### config.mk
export PLATFORM = ihp-sg13g2
export DESIGN_NAME = game_clock_scheduler_flat
export DESIGN_NICKNAME = d
export VERILOG_FILES = /design/src/rtl/game_clock_scheduler_if.sv /design/src/rtl/game_clock_scheduler.sv /design/src/flat_wrapper.sv
export SDC_FILE = /design/constraint.sdc
export NUM_CORES = 1
export LEC_CHECK = 0
export ABC_AREA = 0
export BUFFER_PORTS_ARGS = -buffer_cell sg13g2_buf_2
export CORE_AREA = 18 18 125 128
export DETAILED_ROUTE_END_ITERATION = 12
export DIE_AREA = 0 0 143 146
export PLACE_DENSITY = 0.72
export SLEW_MARGIN = 10
export SYNTH_ARGS = -nofsm -noshare
export SYNTH_HDL_FRONTEND = slang
export SYNTH_SLANG_ARGS = --single-unit
### constraint.sdc
create_clock -name Clk -period 2.46 [get_ports Clk]
set_input_delay 0.123 -clock Clk [delete_from_list [all_inputs] [get_ports Clk]]
set_output_delay 0.123 -clock Clk [all_outputs]
set_load 0.005 [all_outputs]
### src/rtl/game_clock_scheduler_if.sv
// game_clock_scheduler_if
//   Bundles the signals exchanged between the game clock scheduler and the
//   game-state FSM. The scheduler uses the slave modport. The FSM (or a
//   testbench) uses the master modport.
//   FSM -> scheduler : Start, Ack, pause, prof_ack, quiz_done
//   scheduler -> FSM : minutes[7:0], min_tick, professor, quiz_timeout,
//                      time_up, q_IDLE/q_RUN/q_PROF_PEND/q_QUIZ/q_DONE
interface game_clock_scheduler_if;
  logic       Start;
  logic       Ack;
  logic       pause;
  logic       prof_ack;
  logic       quiz_done;
  logic [7:0] minutes;
  logic       min_tick;
  logic       professor;
  logic       quiz_timeout;
  logic       time_up;
  logic       q_IDLE;
  logic       q_RUN;
  logic       q_PROF_PEND;
  logic       q_QUIZ;
  logic       q_DONE;

  modport master (
    output Start, Ack, pause, prof_ack, quiz_done,
    input  minutes, min_tick, professor, quiz_timeout, time_up,
    input  q_IDLE, q_RUN, q_PROF_PEND, q_QUIZ, q_DONE
  );

  modport slave (
    input  Start, Ack, pause, prof_ack, quiz_done,
    output minutes, min_tick, professor, quiz_timeout, time_up,
    output q_IDLE, q_RUN, q_PROF_PEND, q_QUIZ, q_DONE
  );
endinterface

### src/rtl/game_clock_scheduler.sv
// game_clock_scheduler
//   Owns game time. It divides Clk into game minutes and schedules professor
//   (quiz) events for the game-state FSM. A quiz deadline is enforced once
//   the FSM acknowledges a professor event.
//   Clk     : system clock, rising edge
//   Reset_n : asynchronous active-low reset
//   bus     : slave side of game_clock_scheduler_if (control inputs from the
//             FSM; minutes, pulses, levels and one-hot state decodes back)
//   All outputs are registered.
module game_clock_scheduler #(
  parameter int unsigned TICKS_PER_MIN = 100_000_000,
  parameter int unsigned MAX_TIME      = 120,
  parameter int unsigned PROF_PERIOD   = 16,
  parameter int unsigned QUIZ_WINDOW   = 10
) (
  input  logic                  Clk,
  input  logic                  Reset_n,
  game_clock_scheduler_if.slave bus
);

  localparam int unsigned PW  = $clog2(TICKS_PER_MIN);
  localparam int unsigned PCW = (PROF_PERIOD > 1) ? $clog2(PROF_PERIOD) : 1;

  localparam logic [PW-1:0]  PRESC_LAST = PW'(TICKS_PER_MIN - 1);
  localparam logic [PCW-1:0] PROF_LAST  = PCW'(PROF_PERIOD - 1);
  localparam logic [7:0]     MAX_MIN    = 8'(MAX_TIME);
  localparam logic [8:0]     QWIN       = 9'(QUIZ_WINDOW);

  typedef enum logic [2:0] {
    S_IDLE,
    S_RUN,
    S_PROF_PEND,
    S_QUIZ,
    S_DONE
  } state_e;

  state_e         state_q, state_d;
  logic [PW-1:0]  presc_q, presc_d;
  logic [7:0]     minutes_q, minutes_d;
  logic [PCW-1:0] prof_cnt_q, prof_cnt_d;
  logic [8:0]     deadline_q, deadline_d;
  logic           min_tick_q, min_tick_d;
  logic           quiz_timeout_q, quiz_timeout_d;
  logic           professor_q, professor_d;
  logic           time_up_q, time_up_d;
  logic           q_idle_q, q_idle_d;
  logic           q_run_q, q_run_d;
  logic           q_prof_q, q_prof_d;
  logic           q_quiz_q, q_quiz_d;
  logic           q_done_q, q_done_d;

  logic counting;
  logic wrap;
  logic at_max;
  logic expired;

  assign counting = (state_q inside {S_RUN, S_PROF_PEND, S_QUIZ}) && !bus.pause;
  assign wrap     = counting && (presc_q == PRESC_LAST);
  assign at_max   = (minutes_q >= MAX_MIN);
  assign expired  = ({1'b0, minutes_q} >= deadline_q);

  // State register
  always_ff @(posedge Clk or negedge Reset_n) begin
    if (!Reset_n) begin
      state_q <= S_IDLE;
    end else begin
      state_q <= state_d;
    end
  end

  // Next-state logic
  always_comb begin
    state_d = state_q;
    unique case (state_q)
      S_IDLE:      if (bus.Start) state_d = S_RUN;
      S_RUN: begin
        if (at_max)                                 state_d = S_DONE;
        else if (wrap && (prof_cnt_q == PROF_LAST)) state_d = S_PROF_PEND;
      end
      S_PROF_PEND: begin
        if (bus.prof_ack) state_d = S_QUIZ;
        else if (at_max)  state_d = S_DONE;
      end
      S_QUIZ:      if (bus.quiz_done || expired) state_d = S_RUN;
      S_DONE:      if (bus.Ack) state_d = S_IDLE;
      default:     state_d = S_IDLE;
    endcase
  end

  // Datapath next values (prescaler, minutes, schedule counter, deadline)
  always_comb begin
    presc_d        = presc_q;
    minutes_d      = minutes_q;
    prof_cnt_d     = prof_cnt_q;
    deadline_d     = deadline_q;
    min_tick_d     = wrap;
    quiz_timeout_d = (state_q == S_QUIZ) && !bus.quiz_done && expired;

    if (counting) begin
      presc_d = wrap ? '0 : presc_q + 1'b1;
    end
    if (wrap && (minutes_q != '1)) begin
      minutes_d = minutes_q + 1'b1;
    end

    if (state_q == S_RUN) begin
      if (state_d == S_PROF_PEND) begin
        prof_cnt_d = '0;
      end else if (state_d == S_RUN && wrap) begin
        prof_cnt_d = prof_cnt_q + 1'b1;
      end
    end
    if (state_q == S_QUIZ && state_d == S_RUN) begin
      prof_cnt_d = '0;
    end
    if (state_q == S_PROF_PEND && state_d == S_QUIZ) begin
      deadline_d = {1'b0, minutes_q} + QWIN;
    end

    // Covers both holding counters in IDLE and clearing minutes on entry.
    if (state_d == S_IDLE) begin
      presc_d    = '0;
      minutes_d  = '0;
      prof_cnt_d = '0;
      deadline_d = '0;
      min_tick_d = 1'b0;
    end
  end

  // Output logic, decoded from the next state so the registers track state_q
  always_comb begin
    professor_d = (state_d == S_PROF_PEND);
    time_up_d   = (state_d == S_DONE);
    q_idle_d    = (state_d == S_IDLE);
    q_run_d     = (state_d == S_RUN);
    q_prof_d    = (state_d == S_PROF_PEND);
    q_quiz_d    = (state_d == S_QUIZ);
    q_done_d    = (state_d == S_DONE);
  end

  always_ff @(posedge Clk or negedge Reset_n) begin
    if (!Reset_n) begin
      presc_q        <= '0;
      minutes_q      <= '0;
      prof_cnt_q     <= '0;
      deadline_q     <= '0;
      min_tick_q     <= 1'b0;
      quiz_timeout_q <= 1'b0;
      professor_q    <= 1'b0;
      time_up_q      <= 1'b0;
      q_idle_q       <= 1'b1;
      q_run_q        <= 1'b0;
      q_prof_q       <= 1'b0;
      q_quiz_q       <= 1'b0;
      q_done_q       <= 1'b0;
    end else begin
      presc_q        <= presc_d;
      minutes_q      <= minutes_d;
      prof_cnt_q     <= prof_cnt_d;
      deadline_q     <= deadline_d;
      min_tick_q     <= min_tick_d;
      quiz_timeout_q <= quiz_timeout_d;
      professor_q    <= professor_d;
      time_up_q      <= time_up_d;
      q_idle_q       <= q_idle_d;
      q_run_q        <= q_run_d;
      q_prof_q       <= q_prof_d;
      q_quiz_q       <= q_quiz_d;
      q_done_q       <= q_done_d;
    end
  end

  assign bus.minutes      = minutes_q;
  assign bus.min_tick     = min_tick_q;
  assign bus.professor    = professor_q;
  assign bus.quiz_timeout = quiz_timeout_q;
  assign bus.time_up      = time_up_q;
  assign bus.q_IDLE       = q_idle_q;
  assign bus.q_RUN        = q_run_q;
  assign bus.q_PROF_PEND  = q_prof_q;
  assign bus.q_QUIZ       = q_quiz_q;
  assign bus.q_DONE       = q_done_q;

endmodule

### src/flat_wrapper.sv
// flat-port wrapper written by rule: the top's interface ports become plain ports
module game_clock_scheduler_flat 
#(
  parameter int unsigned TICKS_PER_MIN = 100_000_000,
  parameter int unsigned MAX_TIME      = 120,
  parameter int unsigned PROF_PERIOD   = 16,
  parameter int unsigned QUIZ_WINDOW   = 10
)
  (Clk, Reset_n, bus_Start, bus_Ack, bus_pause, bus_prof_ack, bus_quiz_done, bus_minutes, bus_min_tick, bus_professor, bus_quiz_timeout, bus_time_up, bus_q_IDLE, bus_q_RUN, bus_q_PROF_PEND, bus_q_QUIZ, bus_q_DONE);
  game_clock_scheduler_if bus_i ();
  input  logic Clk;
  input  logic Reset_n;
  input wire logic [$bits(bus_i.Start)-1:0] bus_Start;
  input wire logic [$bits(bus_i.Ack)-1:0] bus_Ack;
  input wire logic [$bits(bus_i.pause)-1:0] bus_pause;
  input wire logic [$bits(bus_i.prof_ack)-1:0] bus_prof_ack;
  input wire logic [$bits(bus_i.quiz_done)-1:0] bus_quiz_done;
  output wire logic [$bits(bus_i.minutes)-1:0] bus_minutes;
  output wire logic [$bits(bus_i.min_tick)-1:0] bus_min_tick;
  output wire logic [$bits(bus_i.professor)-1:0] bus_professor;
  output wire logic [$bits(bus_i.quiz_timeout)-1:0] bus_quiz_timeout;
  output wire logic [$bits(bus_i.time_up)-1:0] bus_time_up;
  output wire logic [$bits(bus_i.q_IDLE)-1:0] bus_q_IDLE;
  output wire logic [$bits(bus_i.q_RUN)-1:0] bus_q_RUN;
  output wire logic [$bits(bus_i.q_PROF_PEND)-1:0] bus_q_PROF_PEND;
  output wire logic [$bits(bus_i.q_QUIZ)-1:0] bus_q_QUIZ;
  output wire logic [$bits(bus_i.q_DONE)-1:0] bus_q_DONE;
  assign bus_i.Start = bus_Start;
  assign bus_i.Ack = bus_Ack;
  assign bus_i.pause = bus_pause;
  assign bus_i.prof_ack = bus_prof_ack;
  assign bus_i.quiz_done = bus_quiz_done;
  assign bus_minutes = bus_i.minutes;
  assign bus_min_tick = bus_i.min_tick;
  assign bus_professor = bus_i.professor;
  assign bus_quiz_timeout = bus_i.quiz_timeout;
  assign bus_time_up = bus_i.time_up;
  assign bus_q_IDLE = bus_i.q_IDLE;
  assign bus_q_RUN = bus_i.q_RUN;
  assign bus_q_PROF_PEND = bus_i.q_PROF_PEND;
  assign bus_q_QUIZ = bus_i.q_QUIZ;
  assign bus_q_DONE = bus_i.q_DONE;
  game_clock_scheduler #(.TICKS_PER_MIN(TICKS_PER_MIN), .MAX_TIME(MAX_TIME), .PROF_PERIOD(PROF_PERIOD), .QUIZ_WINDOW(QUIZ_WINDOW)) u_core (.Clk(Clk), .Reset_n(Reset_n), .bus(bus_i));
endmodule
# Word level (Yosys, flattened, before mapping)
# Index checks and enable logic that the tools add are counted.
[classes] n_eq_ne=11 n_reduce_logical=21 magnitude_cmp=2 muxes=21 addsub=4
[op_table] operator="$mux W27" n=3
[op_table] operator="$add A27 B1 Y27 const B" n=1
[op_table] operator="$eq A27 B27 Y1 const B" n=1
[op_table] operator="$mux W3" n=7
[op_table] operator="$mux W4" n=5
[op_table] operator="$mux W9" n=2
[op_table] operator="$mux W8" n=2
[op_table] operator="$pmux W3 S5" n=1
[op_table] operator="$eq A3 B2 Y1 const B" n=4
[op_table] operator="$add A8 B4 Y9 const B" n=1
[op_table] operator="$ge A8 B9 Y1" n=1
[op_table] operator="$logic_and A1 B1 Y1" n=9
[op_table] operator="$add A8 B1 Y8 const B" n=1
[op_table] operator="$ge A8 B7 Y1 const B" n=1
[op_table] operator="$ne A8 B8 Y1 const B" n=1
[op_table] operator="$eq A3 B1 Y1 const B" n=2
[op_table] operator="$eq A3 B3 Y1 const B" n=2
[op_table] operator="$logic_not A3 Y1" n=2
[op_table] operator="$reduce_bool A2 Y1" n=3
[op_table] operator="$reduce_bool A3 Y1" n=2
[op_table] operator="$add A4 B1 Y4 const B" n=1
[op_table] operator="$eq A4 B4 Y1 const B" n=1
[op_table] operator="$reduce_bool A4 Y1" n=1
[op_table] operator="$logic_not A1 Y1" n=2
[op_table] operator="other kinds (3)" n=3
[word_totals] output_inout_bits=17 register_bits=58 wordCells=71 in_bits=7

# Depth between registers and ports, before layout
# Gate-level depths: netlist of the first run.
[depth] word_depth=15 mapped_depth=10 ltp_nobuf=9

# Least setup slack after synthesis of the first run
# Ideal clock, no wire load.
[synth_timing] path_kind="flip-flop to flip-flop" from="register u_core.presc_q[5]" to="register u_core.minutes_q[3], in the netlist u_core.bus.minutes[3]" t_required_ns=2.338 setup_time_ns=0.122 synth_period_minus_slack_ns=1.417 arrival_ns=1.295 stages_incl_launch_ff=9 path_slack_ns=1.043 n_path_buf=0 path_cell_list="dfrbpq_1 nand4_1 nor4_2 and3_2 and2_1 and2_2 nand3_1 xor2_1 nor2_1"
[synth_between] elab_chain_cells=8 elab_cells_between_ends=10 cone_classes="eq/ne (1); mux (4); reduce/logical (5)"
[synth_rtl] item="start, declared" line="game_clock_scheduler.sv:38" text="logic [PW-1:0] presc_q, presc_d;"
[synth_rtl] item="start signal, assigned" line="game_clock_scheduler.sv:157" text="presc_q <= presc_d;"
[synth_rtl] item="$eq A27 B27 Y1 (*)" line="game_clock_scheduler.sv:58" text="assign wrap = counting && (presc_q == PRESC_LAST);"
[synth_rtl] item="$logic_and A1 B1 Y1 (*)" line="game_clock_scheduler.sv:58"
[synth_rtl] item="$logic_and A1 B1 Y1" line="game_clock_scheduler.sv:78" text="else if (wrap && (prof_cnt_q == PROF_LAST)) state_d = S_PROF_PEND;"
[synth_rtl] item="$mux W3" line="game_clock_scheduler.sv:78"
[synth_rtl] item="$mux W3" line="game_clock_scheduler.sv:77" text="if (at_max) state_d = S_DONE;"
[synth_rtl] item="$pmux W3 S5" line="game_clock_scheduler.sv:74" text="unique case (state_q)"
[synth_rtl] item="$logic_not A3 Y1" line="game_clock_scheduler.sv:121" text="if (state_d == S_IDLE) begin"
[synth_rtl] item="$mux W8 or $reduce_bool A2 Y1 (tied branches)"
[synth_rtl] item="end signal, assigned" line="game_clock_scheduler.sv:158" text="minutes_q <= minutes_d;"
[synth_rtl] item="end, declared" line="game_clock_scheduler.sv:39" text="logic [7:0] minutes_q, minutes_d;"
# Every way passes the cells marked *; elsewhere a longest branch is shown, timed or not.
# A chain may end at the register's enable or synchronous reset.

# Worst setup path after layout of the first run
[layout_timing] from="register u_core.minutes_q[5], in the netlist u_core.bus.minutes[5]" to="register u_core.presc_q[4]"
[layout_between] elab_chain_cells=6 elab_cells_between_ends=11 cone_classes="order compare (2); mux (6); reduce/logical (3)"
[layout_rtl] item="$ge A8 B7 Y1 or $ge A8 B9 Y1 (tied branches)" line="game_clock_scheduler.sv:59, game_clock_scheduler.sv:60"
[layout_rtl] item="$mux W3 or $logic_or A1 B1 Y1 (tied branches)" line="game_clock_scheduler.sv:82, game_clock_scheduler.sv:84"
[layout_rtl] item="$mux W3, on equally long branches" line="game_clock_scheduler.sv:81, game_clock_scheduler.sv:84"
[layout_rtl] item="$pmux W3 S5 (*)" line="game_clock_scheduler.sv:74"
[layout_rtl] item="$logic_not A3 Y1 (*)" line="game_clock_scheduler.sv:121"
[layout_rtl] item="$mux W27 or $reduce_bool A2 Y1 (tied branches)"
# Marks and branches as above.

==> flow_summary_export.csv, run 1 <==
group,metric,value,unit
place,io_buffer_count,23,
floorplan,io_pins,24,
pwr,p_int,1.86,mW
pwr,powerDensity,358,nW/um^2
place,placed_cell_area,5740,sq um
synthesis,syn_area,5510,sq um
cts,cts_tree,"done",
drt,vias_per_cell,6.33,
run_status,run_status,"complete, but fails checks",
critical_path,cp_slowest_stage_delay,0.27,ns
global_routing,grtUsagemetal4,0,%
timing,fmax,588,MHz
floorplan,taps,0,
pwr,leakage,345,nW
run_status,violations,"fanout limit",
pwr,swShare,16.1,%
synthesis,ys_seq_area_share,50.6,%
finish,num_antenna_cells,0,
synthesis,ys.flop_type,"dfrbpq_1",
synthesis,avgSynthCellArea,16.3,sq um
critical_path,crit_end,"u_core.presc_q[4]",
synthesis,synthCells,339,
place,dp_cells,369,
cts,tritoncts.num_buffers,17,
critical_path,start_kind,"flip-flop",
hold_path,min_path_type,"in2async",
critical_path,crit_type,"reg2reg",
timing,min_period_over_period,69.1,%
timing,worst_pin_slew,0.329,ns
critical_path,cpMostUsedCell,"buf_1",
critical_path,end_kind,"flip-flop",
timing,finalSetupTns,0,ns
drt,vias,2494,
synthesis,ys_seq_elements,57,
synthesis,yosysTopAreaCell,"dfrbpq_1",
global_routing,grt_use_total,6.38,%
critical_path,crit_start,"u_core.bus.minutes[5]",
drt,dr.pass1.iters,4,
drt,drt_wl_total,9000,um
cts,cts_buffer_depth,2,
critical_path,crit_family,"simple AND/OR/NAND/NOR gates",
finish,stdcell_area,6180,sq um
global_routing,busiest_layer,"Metal2",
pwr,clkPwrFrac,35.0,%
critical_path,critPathArrivalTime,1.91,ns
place,routabilityCongestion,0.447,
timing,hold_viol,0,
timing,slew_violations,0,
global_routing,antenna_found_initial,0,
drt,antenna_left,0,
global_routing,grt_pass1_vias,2563,
synthesis,synth_common_cells,"nor2_1 (58), dfrbpq_1 (57), nand2_1 (22), a21oi_1 (20), xor2_1 (20)",
drt,wl_per_cell,22.8,um
critical_path,reg2reg_depth,9,
cts,cts_sinks,57,
global_routing,gr-usage-metal2,16.1,%
global_routing,grt_max_degree,17,
critical_path,reg2reg_from,"u_core.bus.minutes[5]",
synthesis,yosysMostFrequentCell,"nor2_1",
critical_path,cp.required,2.67,ns
critical_path,path_depth,9,
critical_path,critPathBufInv,3,
drt,drc,0,
cts,ctsResizeCount,0,
timing,drv_fanout,1,
floorplan,die_x,143,um
timing,relSlewSlack,86.9,%
job,maxCapViolations,0,
critical_path,cp_max_fo,8,
cts,root_buffer,"buf_4",
synthesis,yosys_warnings,1,
cts,clkLatencyLatePin,0.34,ns
floorplan,die_area,20900,sq um
floorplan,row_count,28,
cts,clkTransAtPathRegs,0.03,ns
pwr,p_comb_share,3.7,%
pwr,power_frac_seq,61.3,%
global_routing,gr-total-overflow,0,
finish,fin_cells,394,
critical_path,reg2reg_to,"u_core.presc_q[4]",
floorplan,core_area,11300,sq um
global_routing,metal3_usage,10.0,%
drt,drt-initial-drc-count,264,
pwr,ir_drop,0.00510,V
synthesis,synth_cell_types,35,
place,hpwl,6790,um
finish,fin_nets,396,
synthesis,syn_nets,346,
finish,area_delta_synth_final,12.1,%
cts,htree_levels,4,
critical_path,cp_slowest_cell,"dfrbpq_1",
synthesis,yosysTopAreaCellShare,50.6,%
critical_path,reg2reg_slack,0.76,ns
critical_path,critical_path.cell_chain,"nand4_1 -> a21oi_1 -> a21oi_1 -> nand2_1 -> and3_1 -> buf_1 -> buf_1 -> buf_1 -> nor2_1",
pwr,p_switching,0.356,mW
timing,finalCriticalPeriod,1.70,ns
floorplan,start_util,48.9,%
synthesis,ys_top_cells_by_area,"dfrbpq_1 (51%), nor2_1 (7.6%), xor2_1 (5.3%)",
timing,setup_viol,0,
floorplan,die_y,146,um
finish,final_layout_size_suffix_gt1_share,13.7,%
timing,rsz0062_at_grt,"false",
global_routing,grt_pass1_wl,15000,um
timing,skew,0.00632,ns
## logic make-up after synthesis
family | Yosys count | synth area share, %
and+or+nand+nor | 176 | 28.5
DFF | 57 | 50.6
buffers and inverters | 28 | 3.85
AOI/OAI and AO/OA | 43 | 7.76
xor gates and xnor gates | 35 | 9.21
## worst min path at each step
stage	from	to	slack, ns	cells past startpoint
after floorplan	bus_quiz_done	u_core.bus.quiz_timeout	0.18	1
after global placement	bus_quiz_done	u_core.bus.quiz_timeout	0.26	2
after detailed placement	bus_quiz_done	u_core.bus.quiz_timeout	0.26	2
after CTS	Reset_n	u_core.bus.minutes[2]	0.03	1
after global routing	Reset_n	u_core.bus.minutes[2]	0.01	1
final	Reset_n	u_core.deadline_q[4]	0.03	1
## final cells by class
type	count	area, sq um
inverter	17	94.3
clock inverter	7	38.1
timing repair buffer	42	357
clock buffer	17	392
fill	645	5090
sequential	57	2790
multi-input combinational	254	2510
## per-stage QoR
| step | hold WS, ns | setup slack [ns] | utilization, % | power (mW) |
|---|---|---|---|---|
| finish | 0.0274 | 0.760 | 54.8 | 2.21 |
| global route | 0.0139 | 0.589 | 54.8 | 2.29 |
| CTS | 0.0282 | 0.740 | 54.8 | 2.23 |
| detailed placement | 0.256 | 0.754 | 50.9 | 1.45 |
| global placement | 0.257 | 0.764 | 50.9 | 1.44 |
| floorplan | 0.183 | 1.04 | - | 1.41 |
## metal layers
layer / vias to the layer above / routed length, um
Metal1: 1300 / -
Metal5: - / 0
Metal3: 57 / 3910
Metal4: 0 / 280
Metal2: 1137 / 4810
## flip-flops by register name, summed over array words and instances (netlist names)
name,cells
u_core.bus.min_tick,1
u_core.bus.minutes,8
u_core.bus.professor,1
u_core.bus.q_IDLE,1
u_core.bus.q_QUIZ,1
u_core.bus.q_RUN,1
u_core.bus.quiz_timeout,1
u_core.deadline_q,9
u_core.presc_q,27
u_core.prof_cnt_q,4
u_core.state_q,3
## cells in the final DEF, fill, tap and decap left out, types with 2 or more instances in the layout
| master | instances |
|---|---|
| inv_1 | 23 |
| and3_1 | 6 |
| nor3_1 | 11 |
| nor4_1 | 2 |
| a21oi_1 | 20 |
| or2_1 | 3 |
| nand2b_1 | 7 |
| o21ai_1 | 11 |
| xor2_1 | 20 |
| buf_8 | 16 |
| nand2_1 | 22 |
| nor2_1 | 58 |
| nand3_1 | 16 |
| buf_2 | 24 |
| or2_2 | 3 |
| nand4_1 | 15 |
| buf_1 | 17 |
| a221oi_1 | 3 |
| and2_1 | 9 |
| a22oi_1 | 7 |
| and4_2 | 2 |
| and4_1 | 2 |
| nor2b_1 | 13 |
| xnor2_1 | 15 |
| dfrbpq_1 | 57 |
## power by group through the flow
stage	clock network (mW)	registers [mW]	logic, mW
2_1_floorplan	0	1.36	0.0532
3_3_place_gp	0	1.36	0.0806
3_5_place_dp	0	1.37	0.0833
4_1_cts	0.786	1.36	0.0853
5_1_grt	0.833	1.36	0.0952
6_report	0.775	1.36	0.0824
## timing repair
item,4_1_cts,5_1_grt
endpoints found under the hold margin,1,0
setup buffers,0,0
hold buffers,1,0
Power figures use the tool's default switching activity.
==> inputs of run 2 (changes only) <==
- ABC_AREA: 0 -> 1
- PLACE_DENSITY: 0.72 -> 0.75
- clock period: 2.46 -> 1.42 ns (I/O delays scaled with it)
==> flow_summary_export.csv, run 2 <==
group,metric,value,unit
run_status,run_status,"complete, but fails checks",
run_status,violations,"fanout limit, setup timing",
timing,hold_viol,0,
place,dp_cells,570,
critical_path,crit_start,"u_core.presc_q[22]",
timing,relSlewSlack,90.9,%
cts,tritoncts.num_buffers,17,
critical_path,crit_family,"simple AND/OR/NAND/NOR gates",
critical_path,critPathArrivalTime,1.95,ns
finish,fin_cells,630,
finish,largest_reg_flops,27,
floorplan,row_count,28,
critical_path,cp_max_fo,5,
drt,antenna_left,0,
floorplan,core_area,11300,sq um
timing,worst_pin_slew,0.227,ns
job,maxCapViolations,0,
timing,skew,0.00430,ns
cts,clkTransAtPathRegs,0.03,ns
floorplan,die_x,143,um
floorplan,start_util,49.5,%
synthesis,avgSynthCellArea,14.1,sq um
drt,vias_per_cell,5.61,
hold_path,min-delay-start,"bus_prof_ack",
pwr,power,4.12,mW
timing,min_period_over_period,123,%
critical_path,crit_type,"reg2reg",
timing,slew_violations,0,
finish,fin_util,71.5,%
drt,drt_wl_total,12900,um
synthesis,synth_cell_types,27,
finish,num_antenna_cells,0,
global_routing,grt_use_total,8.78,%
hold_path,hold_depth,4,
timing,fin_ws,-0.325,ns
cts,cts_buffer_depth,2,
critical_path,reg2reg_from,"u_core.presc_q[22]",
finish,area_delta_synth_final,44.3,%
synthesis,yosysTopAreaCell,"dfrbpq_1",
synthesis,yosys_warnings,1,
drt,drt-initial-drc-count,230,
place,hpwl,8620,um
pwr,ir_drop,0.00422,V
synthesis,ys_top_cells_by_area,"dfrbpq_1 (50%), nand2_1 (7.0%), nor2_1 (6.9%)",
global_routing,grt_pass1_vias,3403,
drt,metal4_length,874,um
floorplan,die_y,146,um
global_routing,gr-total-overflow,0,
finish,mostFrequentLayoutCells,"buf_1 (165), inv_1 (68), dfrbpq_1 (51)",
global_routing,antenna_found_initial,0,
drt,wl_per_cell,20.6,um
critical_path,reg2reg_depth,15,
global_routing,grt_pass1_wl,20900,um
floorplan,taps,0,
drt,vias,3533,
cts,cts_sinks,57,
critical_path,end_kind,"flip-flop",
pwr,leakage,262,nW
cts,root_buffer,"buf_4",
global_routing,grt_max_degree,17,
floorplan,die_area,20900,sq um
synthesis,ys_seq_elements,57,
place,routabilityCongestion,0.477,
timing,fmax,573,MHz
timing,setup_viol,50,
floorplan,io_pins,24,
critical_path,cp.required,1.62,ns
cts,clkLatencyLatePin,0.33,ns
drt,drc,0,
timing,drv_fanout,1,
synthesis,yosysTopAreaCellShare,50.0,%
pwr,powerDensity,511,nW/um^2
critical_path,critical_path.cell_chain,"nand2_2 -> nor3_2 -> nand3_1 -> nor3_2 -> nand3_1 -> nor2b_1 -> nor2b_2 -> nand2_2 -> nor2b_2 -> buf_1 -> buf_8 -> nor2_2 -> buf_1 -> nand4_1 -> a22oi_1",
finish,regMostFlops,"u_core.presc_q",
synthesis,synthCells,397,
synthesis,ys_seq_area_share,50.0,%
critical_path,cp_slowest_stage_delay,0.20,ns
critical_path,cp_slowest_cell,"dfrbpq_1",
synthesis,syn_area,5590,sq um
drt,metal2Wirelength,6960,um
cts,htree_levels,4,
critical_path,critPathBufInv,3,
finish,final_common_cell,"buf_1",
drt,dr.pass1.iters,5,
drt,top_layer,"Metal4",
finish,n_fill_cell,499,
place,io_buffer_count,23,
finish,fin_nets,624,
critical_path,path_depth,15,
timing,finalCriticalPeriod,1.74,ns
drt,metal3_length,5110,um
timing,rsz0062_at_grt,"true",
synthesis,synth_common_cells,"inv_1 (66), dfrbpq_1 (57), nand2_1 (54), nor2_1 (53), nor3_1 (33)",
finish,final_layout_size_suffix_gt1_share,22.7,%
critical_path,start_kind,"flip-flop",
synthesis,syn_nets,404,
synthesis,ys.flop_type,"dfrbpq_1",
synthesis,yosysMostFrequentCell,"inv_1",
cts,cts_tree,"done",
hold_path,min_path_type,"in2reg",
run 2: cell types whose count changed after synthesis, sizes merged, moves of 6 or more:
cell   before  now
inv        17   67
nand2      22   57
nor3       12   39
xor2       20    0
o21ai      11   26
xnor2      15    3
nand4      15    5
and3        7    0
buf        11    5
run 2: power breakdown:
group	internal, mW	switching, mW	total (mW)
registers	2.25	0.0411	2.29
logic	0.176	0.214	0.390
clock network	0.925	0.508	1.43
total	3.35	0.763	4.12
run 2: per-stage QoR:
step	TNS (ns)	setup WS, ns	area, sq um	hold slack (ns)
5_1_grt	-18.73	-0.497	8060	0.0156
3_3_place_gp	-7.03	-0.207	6940	0.262
4_1_cts	-7.44	-0.269	7950	0.0324
6_report	-11.52	-0.325	8060	0.0402
3_5_place_dp	-9.39	-0.240	6940	0.271
2_1_floorplan	-1.67	-0.178	5620	0.168
run 2: layout make-up:
type | count | area [sq um] | area share [%]
clock buffer | 25 | 450 | 5.58
clock inverter | 7 | 38.1 | 0.473
multi-input combinational | 268 | 2640 | 32.7
timing repair buffer | 206 | 1750 | 21.7
inverter | 67 | 383 | 4.75
sequential | 57 | 2800 | 34.8
run 2: kinds of logic (layout without fill, tap and decap cells):
group	count (synthesis)	count (layout)	share of synthesized area, %
compound gates	54	54	9.12
xor+xnor	3	3	0.779
buf+inv	72	305	7.57
flops	57	57	50.0
simple gates	211	211	32.6
run 2: path summary, 6_finish.rpt:
check | end | slack (ns)
min | u_core.state_q[2] | 0.04
max reg2reg | u_core.presc_q[15] | -0.32
max | u_core.presc_q[15] | -0.32
max in group asynchronous | u_core.bus.q_IDLE | 0.44
min reg2reg | u_core.prof_cnt_q[1] | 0.29
min in group asynchronous | u_core.presc_q[10] | 0.36
run 2: timing repair:
action / in CTS / in global routing
cloned: 0 / 0
pin swaps: 19 / 15
endpoints found under the setup margin: 48 / 53
setup buffers: 18 / 9
gates resized for setup: 57 / 12
hold buffers: 3 / 0
hold endpoints to repair: 6 / 0
run 2: metal layers:
| layer | global-route usage (%) | up-vias |
|---|---|---|
| Metal5 | 0 | - |
| Metal4 | 0.736 | 0 |
| Metal2 | 23.2 | 1588 |
| Metal1 | - | 1792 |
| Metal3 | 12.4 | 153 |
run 2: worst min-delay path: cells and delay by family:
| kind | cells | cell delay (ns) |
|---|---|---|
| buffers and inverters | 1 | 0.06 |
| AO/OA/AOI/OAI | 2 | 0.15 |
| AND/OR/NAND/NOR | 1 | 0.04 |
